`src/rtl/mc_run_ctrl.sv`:
```
// rtl/mc_run_ctrl.sv - run controller: core reset hold, halt capture, completion/watchdog status
//
// Optional feature macro: MC_RUN_CTRL_AUTOSTART_EN
//   defined   : the first cycle after rst deasserts acts as a start request
//   undefined : the block waits in IDLE for start
//
// Ports:
//   clk         clock, rising edge
//   rst         synchronous active-high reset of this block
//   start       start / re-run request, level sampled each cycle
//   halted      per-core halted flags from the cores
//   core_rst_n  active-low reset driven to the cores
//   running     high while in RUN
//   done        high while in DONE (every core has halted)
//   timed_out   high while in TIMEOUT
//   halt_seen   sticky per-core "has halted" flags
//   run_cycles  cycles spent in RUN for the current run (saturating)
//   halt_sel    core index for halt_cycle readback
//   halt_cycle  run_cycles value captured at the first halt of core halt_sel
module mc_run_ctrl #(
    parameter int NCORES         = 4,
    parameter int RESET_CYCLES   = 10,
    parameter int TIMEOUT_CYCLES = 100000,
    parameter int CNT_W          = 32,
    localparam int SEL_W         = (NCORES > 1) ? $clog2(NCORES) : 1
) (
    input  logic              clk,
    input  logic              rst,
    input  logic              start,
    input  logic [NCORES-1:0] halted,
    output logic              core_rst_n,
    output logic              running,
    output logic              done,
    output logic              timed_out,
    output logic [NCORES-1:0] halt_seen,
    output logic [CNT_W-1:0]  run_cycles,
    input  logic [SEL_W-1:0]  halt_sel,
    output logic [CNT_W-1:0]  halt_cycle
);

    localparam int HOLD_W = (RESET_CYCLES > 1) ? $clog2(RESET_CYCLES) : 1;
    localparam logic [HOLD_W-1:0] HOLD_LOAD = HOLD_W'(RESET_CYCLES - 1);
    localparam logic [CNT_W-1:0]  RUN_LAST  = CNT_W'(TIMEOUT_CYCLES - 1);

    typedef enum logic [2:0] {
        S_IDLE,
        S_RESET_HOLD,
        S_RUN,
        S_DONE,
        S_TIMEOUT
    } state_t;

    state_t            state;
    state_t            state_next;
    logic              launch;
    logic              start_eff;
    logic [HOLD_W-1:0] hold_cnt;
    logic [CNT_W-1:0]  cap [NCORES];

`ifdef MC_RUN_CTRL_AUTOSTART_EN
    // High only in the first cycle after rst drops, standing in for start.
    logic auto_pend;

    always_ff @(posedge clk) begin
        if (rst) begin
            auto_pend <= 1'b1;
        end else begin
            auto_pend <= 1'b0;
        end
    end

    assign start_eff = start | auto_pend;
`else
    assign start_eff = start;
`endif

    always_comb begin
        state_next = state;
        launch     = 1'b0;
        case (state)
            S_IDLE, S_DONE, S_TIMEOUT: begin
                if (start_eff) begin
                    state_next = S_RESET_HOLD;
                    launch     = 1'b1;
                end
            end
            S_RESET_HOLD: begin
                if (hold_cnt == '0) begin
                    state_next = S_RUN;
                end
            end
            S_RUN: begin
                // Current-cycle halts count, so completion wins over a
                // timeout detected in the same cycle.
                if (&(halt_seen | halted)) begin
                    state_next = S_DONE;
                end else if (run_cycles == RUN_LAST) begin
                    state_next = S_TIMEOUT;
                end
            end
            default: state_next = S_IDLE;
        endcase
    end

    // Status outputs are registered from the next state so they never
    // glitch on state decode.
    always_ff @(posedge clk) begin
        if (rst) begin
            state      <= S_IDLE;
            core_rst_n <= 1'b0;
            running    <= 1'b0;
            done       <= 1'b0;
            timed_out  <= 1'b0;
        end else begin
            state      <= state_next;
            core_rst_n <= (state_next == S_RUN) || (state_next == S_DONE) ||
                          (state_next == S_TIMEOUT);
            running    <= (state_next == S_RUN);
            done       <= (state_next == S_DONE);
            timed_out  <= (state_next == S_TIMEOUT);
        end
    end

    always_ff @(posedge clk) begin
        if (rst) begin
            hold_cnt   <= '0;
            halt_seen  <= '0;
            run_cycles <= '0;
            for (int i = 0; i < NCORES; i++) begin
                cap[i] <= '0;
            end
        end else if (launch) begin
            hold_cnt   <= HOLD_LOAD;
            halt_seen  <= '0;
            run_cycles <= '0;
            for (int i = 0; i < NCORES; i++) begin
                cap[i] <= '0;
            end
        end else begin
            case (state)
                S_RESET_HOLD: begin
                    if (hold_cnt != '0) begin
                        hold_cnt <= hold_cnt - 1'b1;
                    end
                end
                S_RUN: begin
                    if (run_cycles != '1) begin
                        run_cycles <= run_cycles + 1'b1;
                    end
                    // First-halt capture uses the pre-increment count.
                    for (int i = 0; i < NCORES; i++) begin
                        if (halted[i] && !halt_seen[i]) begin
                            halt_seen[i] <= 1'b1;
                            cap[i]       <= run_cycles;
                        end
                    end
                end
                default: begin
                end
            endcase
        end
    end

    always_comb begin
        halt_cycle = '0;
        if ({{(32 - SEL_W){1'b0}}, halt_sel} < 32'(NCORES)) begin
            halt_cycle = cap[halt_sel];
        end
    end

endmodule

```
`config.mk`:
```
export PLATFORM = asap7
export DESIGN_NAME = mc_run_ctrl
export DESIGN_NICKNAME = d
export VERILOG_FILES = /design/src/rtl/mc_run_ctrl.sv
export SDC_FILE = /design/constraint.sdc
export NUM_CORES = 1
export LEC_CHECK = 0
export ABC_AREA = 0
export ABC_CLOCK_PERIOD_IN_PS = 325
export BUFFER_PORTS_ARGS = -buffer_cell BUFx2_ASAP7_75t_R
export CORE_MARGIN = 2
export CORE_UTILIZATION = 54
export CORNER = TC
export DETAILED_ROUTE_END_ITERATION = 6
export PLACE_DENSITY = 0.78
export RECOVER_POWER = 100
export SLEW_MARGIN = 10
export SYNTH_ARGS = -nofsm -noshare
export SYNTH_HDL_FRONTEND = slang
export SYNTH_SLANG_ARGS = --single-unit
```
`constraint.sdc`:
```
# times in ps, capacitances in fF
create_clock -name clk -period 325 [get_ports clk]
set_input_delay 97.5 -clock clk [delete_from_list [all_inputs] [get_ports clk]]
set_output_delay 97.5 -clock clk [all_outputs]
set_load 0.5 [all_outputs]
```
==> impl_metrics.toml, run 1 <==
[floorplan]
die_w_um = 19.0
ioPinCount = 81
initial_utilization_pct = 55.8
core_area_um2 = 217
row_count = 54
die_area_um2 = 359
die_y_um = 19.0

[cts]
clk_pin_slew_worst_paths_ps = 17
clk_latency_ps = 86
cts-buffers-inserted = 17
clk_path_buf_depth = 2
cts.sink_count = 174
holdBufCountCts = 0
clockRootBuffer = "BUFx4"
cts_tree = "built"
cts_max_level = 4

[critical_path]
crit_type = "reg2out"
worstPathArrival_ps = 236
r2r_slack_ps = 3
endpoint_kind = "output port"
cp-start-kind = "register"
path_max_fanout = 2
worstPathRequired_ps = 228

[power_and_ir_drop]
leakage_nw = 133
switching_share_pct = 24.3
p_clk_share_pct = 44.1
seq_power_share_pct = 45.0
intPower_mw = 1.09
irDropWorstVdd_mv = 4.70
power.density_nw_per_um2 = 10400
switchingPower_mw = 0.349
p_comb_share_pct = 10.9

[worst_hold_path]
hold_path_class = "in2reg"

[timing]
clock_skew_ps = 6.28
period_share_pct = 103
hold_viol = 0
setup_ws_ps = -8.30
fmax_mhz = 3000
fin_crit_ps = 333
final-setup-viol-count = 32
slew-limit-headroom_pct = 65.7
drv_slew = 0
tns_ps = -151
tightest_slew_ps = 110
worst_hold_slack_ps = 42.7
rsz0062_at_grt = "true"

[global_routing]
grt-busiest-layer = "M2"
grtUsagem3_pct = 17.0
grt_pass1_wl_um = 3960
overflow = 0
grt_max_degree = 33
grt_use_m2_pct = 19.2
track_usage_pct = 8.40
grt_use_m4_pct = 3.07
grt_pass1_vias = 7572

[finish]
antennaDiodeCount = 0
drive_above_1_share_pct = 31.0
area_growth_pct = 14.2
final_nets = 997
num-fill-cells = 1087

[synthesis]
ys_seq_area_share_pct = 42.0
ys_warn_count = 1
synth.most_common_cell = "DFFHQNx1"
synth_top_area_share_pct = 42.0
syn_nets = 918
syn_avg_cell_area_um2 = 0.133
synth_area_um2 = 121
ys_top_cells_by_count = "DFFHQNx1 (174), INVx1 (120), OAI22x1 (97)"
synth_area_leader_cell = "DFFHQNx1"
synth-main-ff-cell = "DFFHQNx1"
ys_ff_latch = 174
synthCells = 909
synth_area_leaders = "DFFHQNx1 (42%), OAI22x1 (12%), AO21x1 (5.7%), NOR2x1 (5.7%), BUFx2 (4.9%)"
netlist-cell-type-count = 32
async_reset_ff_share_pct = 0

[routing]
vias = 8445
wirelength_um = 2550
drtIter0Drc = 182
drc = 0
wl_per_cell_um = 2.30
ant_nets = 0
firstDrtPassIters = 4
vias_per_cell = 7.61

[run_status]
violations = "setup timing"
status = "finished with violations"

[place]
gp_congestion = 0.546
place_hpwl_um = 1750
io_buffers = 80

[job]
maxCapViolCount = 0
## logic make-up after synthesis
group	count (synthesis)	synth area share, %
compound gates	285	28.9
simple gates	226	17.4
xor+xnor	8	1.06
flops	174	42.0
buf+inv	216	10.6
## final timing paths
path / startpoint / to / depth (start not counted)
max: cap[2][13]$_SDFFE_PP0P_ / halt_cycle[13] / 4
min: rst / core_rst_n$_SDFF_PP0_ / 2
max reg2reg: state[0]$_SDFF_PP0_ / cap[3][18]$_SDFFCE_PN0P_ / 5
min reg2reg: cap[0][7]$_SDFFCE_PN0P_ / cap[0][7]$_SDFFCE_PN0P_ / 1
## cells in the final DEF, fill, tap and decap left out
cell type,count
OR3x1,12
BUFx10,19
INVx2,3
OAI21x1,4
OAI22x1,97
OA22x2,32
OA33x2,1
OR4x1,19
OR2x2,5
AO21x1,78
BUFx12f,8
AND4x1,8
OA21x2,11
BUFx4,2
INVx6,3
BUFx24,4
INVx1,116
OR5x1,3
INVx3,3
BUFx5,1
AOI211x1,3
INVx5,1
BUFx6f,13
XNOR2x2,8
AO22x1,1
OA31x2,1
AND2x2,14
DFFHQNx1,174
AOI21x1,10
AND5x1,9
BUFx4f,6
AO221x1,1
NAND2x1,47
OA211x2,46
NOR3x1,6
AND3x1,25
BUFx2,64
BUFx3,65
NOR2x1,78
## sequential cells by signal (all words and copies together), names as in the netlist
| name | count |
|---|---|
| hold_cnt | 4 |
| running | 1 |
| run_cycles | 32 |
| state | 2 |
| halt_seen | 4 |
| timed_out | 1 |
| core_rst_n | 1 |
| cap | 128 |
| done | 1 |
## timing repair
action                     in CTS  in global routing
setup endpoints to repair      32                 35
setup buffers                   0                  3
gates cloned                    8                  0
pin swaps                       4                  7
resized for setup              58                  9
## worst max-delay path, cell delays in order, from the launching register on
cell and delay [ps]:
DFFHQNx1 59, NAND2x1 12, OA211x2 35, AO21x1 26, BUFx3 20
## power by group through the flow
stage               Clock (mW)  Combinational (mW)  Sequential, mW
CTS                      0.636               0.158           0.648
finish                   0.635               0.157           0.647
detailed placement           0               0.147           0.669
global route             0.655               0.164           0.646
floorplan                    0               0.118           0.670
global placement             0               0.146           0.669
## layer usage
metal | share of wire, % | wire (um) | up-vias
M7 | 0 | 0 | -
M6 | 0 | 0 | 0
M5 | 1.5 | 39 | 0
M4 | 12 | 310 | 52
M3 | 49 | 1260 | 537
M2 | 37 | 942 | 4573
M1 | - | - | 3283
## final cells by class
type / instances / area, um2 / share of cell area (%)
sequential: 174 / 50.7 / 36.8
inverter: 120 / 5.32 / 3.86
tap: 108 / 3.15 / 2.28
timing repair buffer: 156 / 15.2 / 11.0
clock buffer: 26 / 5.83 / 4.23
clock inverter: 6 / 0.598 / 0.433
multi-input combinational: 519 / 57.2 / 41.4
## per-stage QoR
stage                     std cells  worst slack (ps)  util (%)  instance area, um2  power (mW)
after floorplan                 909             -4.77         -                 121       0.788
after CTS                      1106             -8.15      63.7                 138        1.44
after detailed placement       1066             -29.5      59.5                 129       0.816
final                          1109             -8.30      63.7                 138        1.44
after global routing           1109             -17.6      63.7                 138        1.46
after global placement         1066             -29.1      59.5                 129       0.816
No activity file was read; power rests on OpenSTA's default activity.
==> inputs of run 2 (changes only) <==
--- a/config.mk
+++ b/config.mk
@@ -11,6 +11,7 @@
 export CORE_MARGIN = 2
 export CORE_UTILIZATION = 54
 export CORNER = TC
+export CTS_BUF_LIST = BUFx16f_ASAP7_75t_R
 export DETAILED_ROUTE_END_ITERATION = 6
 export PLACE_DENSITY = 0.78
 export RECOVER_POWER = 100
==> impl_metrics.toml, run 2 (same netlist as run 1, synthesis figures left out) <==
[cts]
clockRootBuffer = "BUFx16f"
cts_tree = "built"
holdBufCountCts = 0
clk_path_buf_depth = 2
clk_pin_slew_worst_paths_ps = 13
cts_max_level = 4
cts-buffers-inserted = 17
clk_latency_ps = 60
cts.sink_count = 174

[critical_path]
endpoint_kind = "output port"
startpoint = "halt_sel[1]"
worstPathArrival_ps = 232
path_buf_inv = 3
cp_top_family = "compound AO/OA/AOI/OAI gates"
worstPathRequired_ps = 228
crit_type = "in2out"
path_max_fanout = 8
crit_end = "halt_cycle[13]"
cp.depth = 6
crit_top_cell = "BUFx12f"
cp-start-kind = "primary input"
cp_slowest_cell = "OA211x2"
path_cells = "BUFx12f, BUFx12f, NAND2x2, OA211x2, AO21x1, BUFx3"
r2r_start = "state[0]$_SDFF_PP0_"
r2r_slack_ps = 5
regToRegEndpoint = "cap[2][17]$_SDFFE_PP0P_"
rr_worst_depth = 7
slowest_delay_ps = 34

[timing]
drv_slew = 0
fin_crit_ps = 329
rsz0062_at_grt = "true"
clock_skew_ps = 6.68
final-setup-viol-count = 7
tightest_slew_ps = 108
slew-limit-headroom_pct = 66.4
fmax_mhz = 3040
setup_ws_ps = -4.19
worst_hold_slack_ps = 52.2
period_share_pct = 101
hold_viol = 0

[place]
pre_cts_slack_ps = -29.5
place_hpwl_um = 1750
place_area_um2 = 129
io_buffers = 80
gp_congestion = 0.546

[floorplan]
ioPinCount = 81
die_w_um = 19.0
core_area_um2 = 217
row_count = 54
die_area_um2 = 359
die_y_um = 19.0
initial_utilization_pct = 55.8

[worst_hold_path]
hold_path_class = "reg2reg"

[routing]
dr_wl_m4_um = 306
m3_wirelength_um = 1260
wl_per_cell_um = 2.33
wl_m2_um = 960
vias_per_cell = 7.64
drc = 0
wirelength_um = 2580
ant_nets = 0
firstDrtPassIters = 4
vias = 8469
drtIter0Drc = 140

[finish]
multi_input_area_um2 = 57.5
largest_register_ffs = 128
final_nets = 997
top_regs = "cap: 128 flops, run_cycles: 32 flops"
drive_above_1_share_pct = 31.2
area_growth_pct = 15.4
top_register = "cap"
area.sequential_um2 = 50.7
antennaDiodeCount = 0
final_cell_mix = "DFFHQNx1 (174), INVx1 (120), OAI22x1 (97), BUFx2 (97)"
num-fill-cells = 1080
utilization_pct = 64.4
mostFrequentLayoutCell = "DFFHQNx1"
fin_area_um2 = 139

[global_routing]
grt_pass1_vias = 7522
overflow = 0
grt_max_degree = 33
track_usage_pct = 8.46
grt_pass1_wl_um = 3970

[power_and_ir_drop]
leakage_nw = 133
total_power_mw = 1.54
power.density_nw_per_um2 = 11100
irDropWorstVdd_mv = 4.98

[run_status]
status = "finished with violations"
violations = "setup timing"

[job]
maxCapViolCount = 0
run 2: cell types whose count changed in the layout (fill, tap and decap cells not counted), sizes merged:
cell / change
INV: +5
BUF: -5
run 2: how the worst min path moves through the flow:
stage | from | end | slack, ps | cells past startpoint
CTS | cap[0][3]$_SDFFCE_PN0P_ | cap[0][3]$_SDFFCE_PN0P_ | 52 | 1
global placement | cap[3][8]$_SDFFCE_PN0P_ | cap[3][8]$_SDFFCE_PN0P_ | 52 | 1
global route | cap[0][22]$_SDFFCE_PN0P_ | cap[0][22]$_SDFFCE_PN0P_ | 53 | 1
floorplan | cap[0][22]$_SDFFCE_PN0P_ | cap[0][22]$_SDFFCE_PN0P_ | 51 | 1
finish | cap[0][0]$_SDFFCE_PN0P_ | cap[0][0]$_SDFFCE_PN0P_ | 52 | 1
detailed placement | cap[0][3]$_SDFFCE_PN0P_ | cap[0][3]$_SDFFCE_PN0P_ | 52 | 1
run 2: through the flow:
step,setup TNS [ps],cells
2_1_floorplan,-95.5,909
3_3_place_gp,-814,1066
3_5_place_dp,-827,1066
4_1_cts,-68.1,1105
5_1_grt,-88.9,1109
6_report,-12.4,1109
run 2: final cells by class:
class | count | share of cell area [%]
clock buffers | 21 | 4.83
clock inverters | 11 | 0.628
inverters | 120 | 3.82
multi-input cells | 519 | 41.2
flip-flops and latches | 174 | 36.4
well taps | 108 | 2.26
repair buffers | 156 | 10.8
run 2: timing repair:
action / 4_1_cts / 5_1_grt
setup buffers: 0 / 0
cloned: 7 / 4
pin swaps: 3 / 3
resized for setup: 49 / 16
endpoints found under the setup margin: 32 / 32
run 2: per-layer routing:
layer	share of wire, %	vias to the layer above	track usage (%)
M6	0	0	0
M2	37	4583	19.3
M1	-	3283	-
M4	12	58	2.92
M3	49	545	17.0
M7	0	-	0
M5	2.0	0	1.87
run 2: where the power goes:
group	internal, mW	switching, mW
Clock	0.455	0.275
Sequential	0.648	0.00418
Combinational	0.0598	0.0992
Total	1.16	0.378
==> inputs of run 3 (changes only) <==
--- a/config.mk
+++ b/config.mk
@@ -8,6 +8,7 @@
 export ABC_AREA = 0
 export ABC_CLOCK_PERIOD_IN_PS = 325
 export BUFFER_PORTS_ARGS = -buffer_cell BUFx2_ASAP7_75t_R
+export CORE_ASPECT_RATIO = 1.4
 export CORE_MARGIN = 2
 export CORE_UTILIZATION = 54
 export CORNER = TC
==> impl_metrics.toml, run 3 (same netlist as run 1, synthesis figures left out) <==
[run_status]
violations = "setup timing"
status = "finished with violations"

[timing]
setup_ws_ps = -5.35
drv_slew = 0
final-setup-viol-count = 18
tightest_slew_ps = 113
period_share_pct = 102
rsz0062_at_grt = "true"
hold_viol = 0
fmax_mhz = 3030
fin_crit_ps = 330
slew-limit-headroom_pct = 64.6
clock_skew_ps = 10.4

[finish]
final_nets = 1001
top_register = "cap"
mostFrequentLayoutCell = "DFFHQNx1"
largest_register_ffs = 128
fin_area_um2 = 141
top_regs = "cap: 128 flops, run_cycles: 32 flops"
area_growth_pct = 16.6
drive_above_1_share_pct = 31.8
final_cells = 1133
antennaDiodeCount = 0
final_cell_mix = "DFFHQNx1 (174), INVx1 (120), BUFx2 (101)"

[place]
io_buffers = 80
dp.cells = 1086
place_area_um2 = 129
place_hpwl_um = 1800
gp_congestion = 0.591

[power_and_ir_drop]
switching_share_pct = 25.3
irDropWorstVdd_mv = 4.23
power.density_nw_per_um2 = 10900
total_power_mw = 1.53
intPower_mw = 1.14
switchingPower_mw = 0.387
p_comb_share_pct = 10.9
p_clk_share_pct = 46.5
leakage_nw = 134
seq_power_share_pct = 42.6

[cts]
cts-buffers-inserted = 17
clk_latency_ps = 65
cts_max_level = 4
clk_path_buf_depth = 2
clk_pin_slew_worst_paths_ps = 12
clockRootBuffer = "BUFx16f"
cts_tree = "built"
holdBufCountCts = 0
cts.sink_count = 174

[global_routing]
track_usage_pct = 9.29
grt_pass1_vias = 7994
grt_use_m2_pct = 18.4
grt_use_m4_pct = 2.64
grt_pass1_wl_um = 4290
grt-busiest-layer = "M3"
overflow = 0
grtUsagem3_pct = 20.9
grt_max_degree = 33

[critical_path]
path_cells = "BUFx12f, BUFx12f, NAND2x1, OA211x2, AO21x1, BUFx3"
cp_slowest_cell = "OA211x2"
path_max_fanout = 8
slowest_delay_ps = 35
cp_top_family = "compound AO/OA/AOI/OAI gates"
cp-start-kind = "primary input"
endpoint_kind = "output port"
rr_worst_depth = 7
r2r_start = "state[1]$_SDFF_PP0_"
crit_type = "in2out"
path_buf_inv = 3
regToRegEndpoint = "cap[1][16]$_SDFFCE_PN0P_"
r2r_slack_ps = 0.3
crit_top_cell = "BUFx12f"
worstPathArrival_ps = 233
worstPathRequired_ps = 228

[worst_hold_path]
holdPathEnd = "cap[0][18]$_SDFFCE_PN0P_"
hold_path_class = "reg2reg"
min_from = "cap[0][18]$_SDFFCE_PN0P_"
min_path_cells = 1

[routing]
wirelength_um = 2790
ant_nets = 0
drc = 0
firstDrtPassIters = 4
vias = 8739
drtIter0Drc = 218
vias_per_cell = 7.71
wl_per_cell_um = 2.46

[job]
maxCapViolCount = 0

[floorplan]
initial_utilization_pct = 55.5
ioPinCount = 81
core_area_um2 = 217
die_y_um = 21.7
die_w_um = 16.6
die_area_um2 = 361
row_count = 64
[run 3: area by class of cell]
cell class              count  area [um2]
clock inverters            12        1.15
well taps                 128        3.73
clock buffers              20        6.42
repair buffers            160        15.7
multi-input cells         519        57.7
fillers                  1104        76.6
inverters                 120        5.35
flip-flops and latches    174        50.7
[run 3: worst max path at each step]
stage / startpoint / endpoint / slack (ps) / cells after the start
after detailed placement: halt_sel[1] / halt_cycle[6] / -28 / 6
after global routing: halt_sel[1] / halt_cycle[0] / -6 / 6
after floorplan: halt_sel[1] / halt_cycle[10] / -5 / 5
after global placement: halt_sel[1] / halt_cycle[2] / -27 / 6
final: halt_sel[1] / halt_cycle[31] / -5 / 6
after CTS: halt_sel[1] / halt_cycle[16] / -2 / 6
[run 3: what timing repair did]
item | 4_1_cts | 5_1_grt
gates resized for setup | 52 | 27
pin swaps | 4 | 4
endpoints found under the setup margin | 32 | 32
cloned | 15 | 0
setup buffers | 0 | 0
endpoints found under the hold margin | 0 | 0
[run 3: routing by layer]
metal	up-vias	routed length (um)
M1	3291	-
M2	4851	923
M3	509	1510
M4	84	257
M5	2	87
M6	2	0
M7	-	3
[run 3: power groups by stage]
stage / sequential, mW / combinational, mW / clock (mW)
finish: 0.652 / 0.166 / 0.712
global route: 0.651 / 0.173 / 0.735
CTS: 0.653 / 0.165 / 0.714
detailed placement: 0.670 / 0.149 / 0
global placement: 0.670 / 0.149 / 0
floorplan: 0.670 / 0.118 / 0
[run 3: per-stage QoR]
stage / hold WS (ps) / setup TNS (ps) / setup WS, ps / utilization [%]
floorplan: 50.6 / -95.5 / -4.77 / -
CTS: 52.4 / -6.65 / -2.14 / 64.5
finish: 52.4 / -48.1 / -5.35 / 64.8
detailed placement: 52.4 / -656 / -28.2 / 59.5
global placement: 52.0 / -629 / -26.5 / 59.5
global route: 53.4 / -118 / -5.78 / 64.8
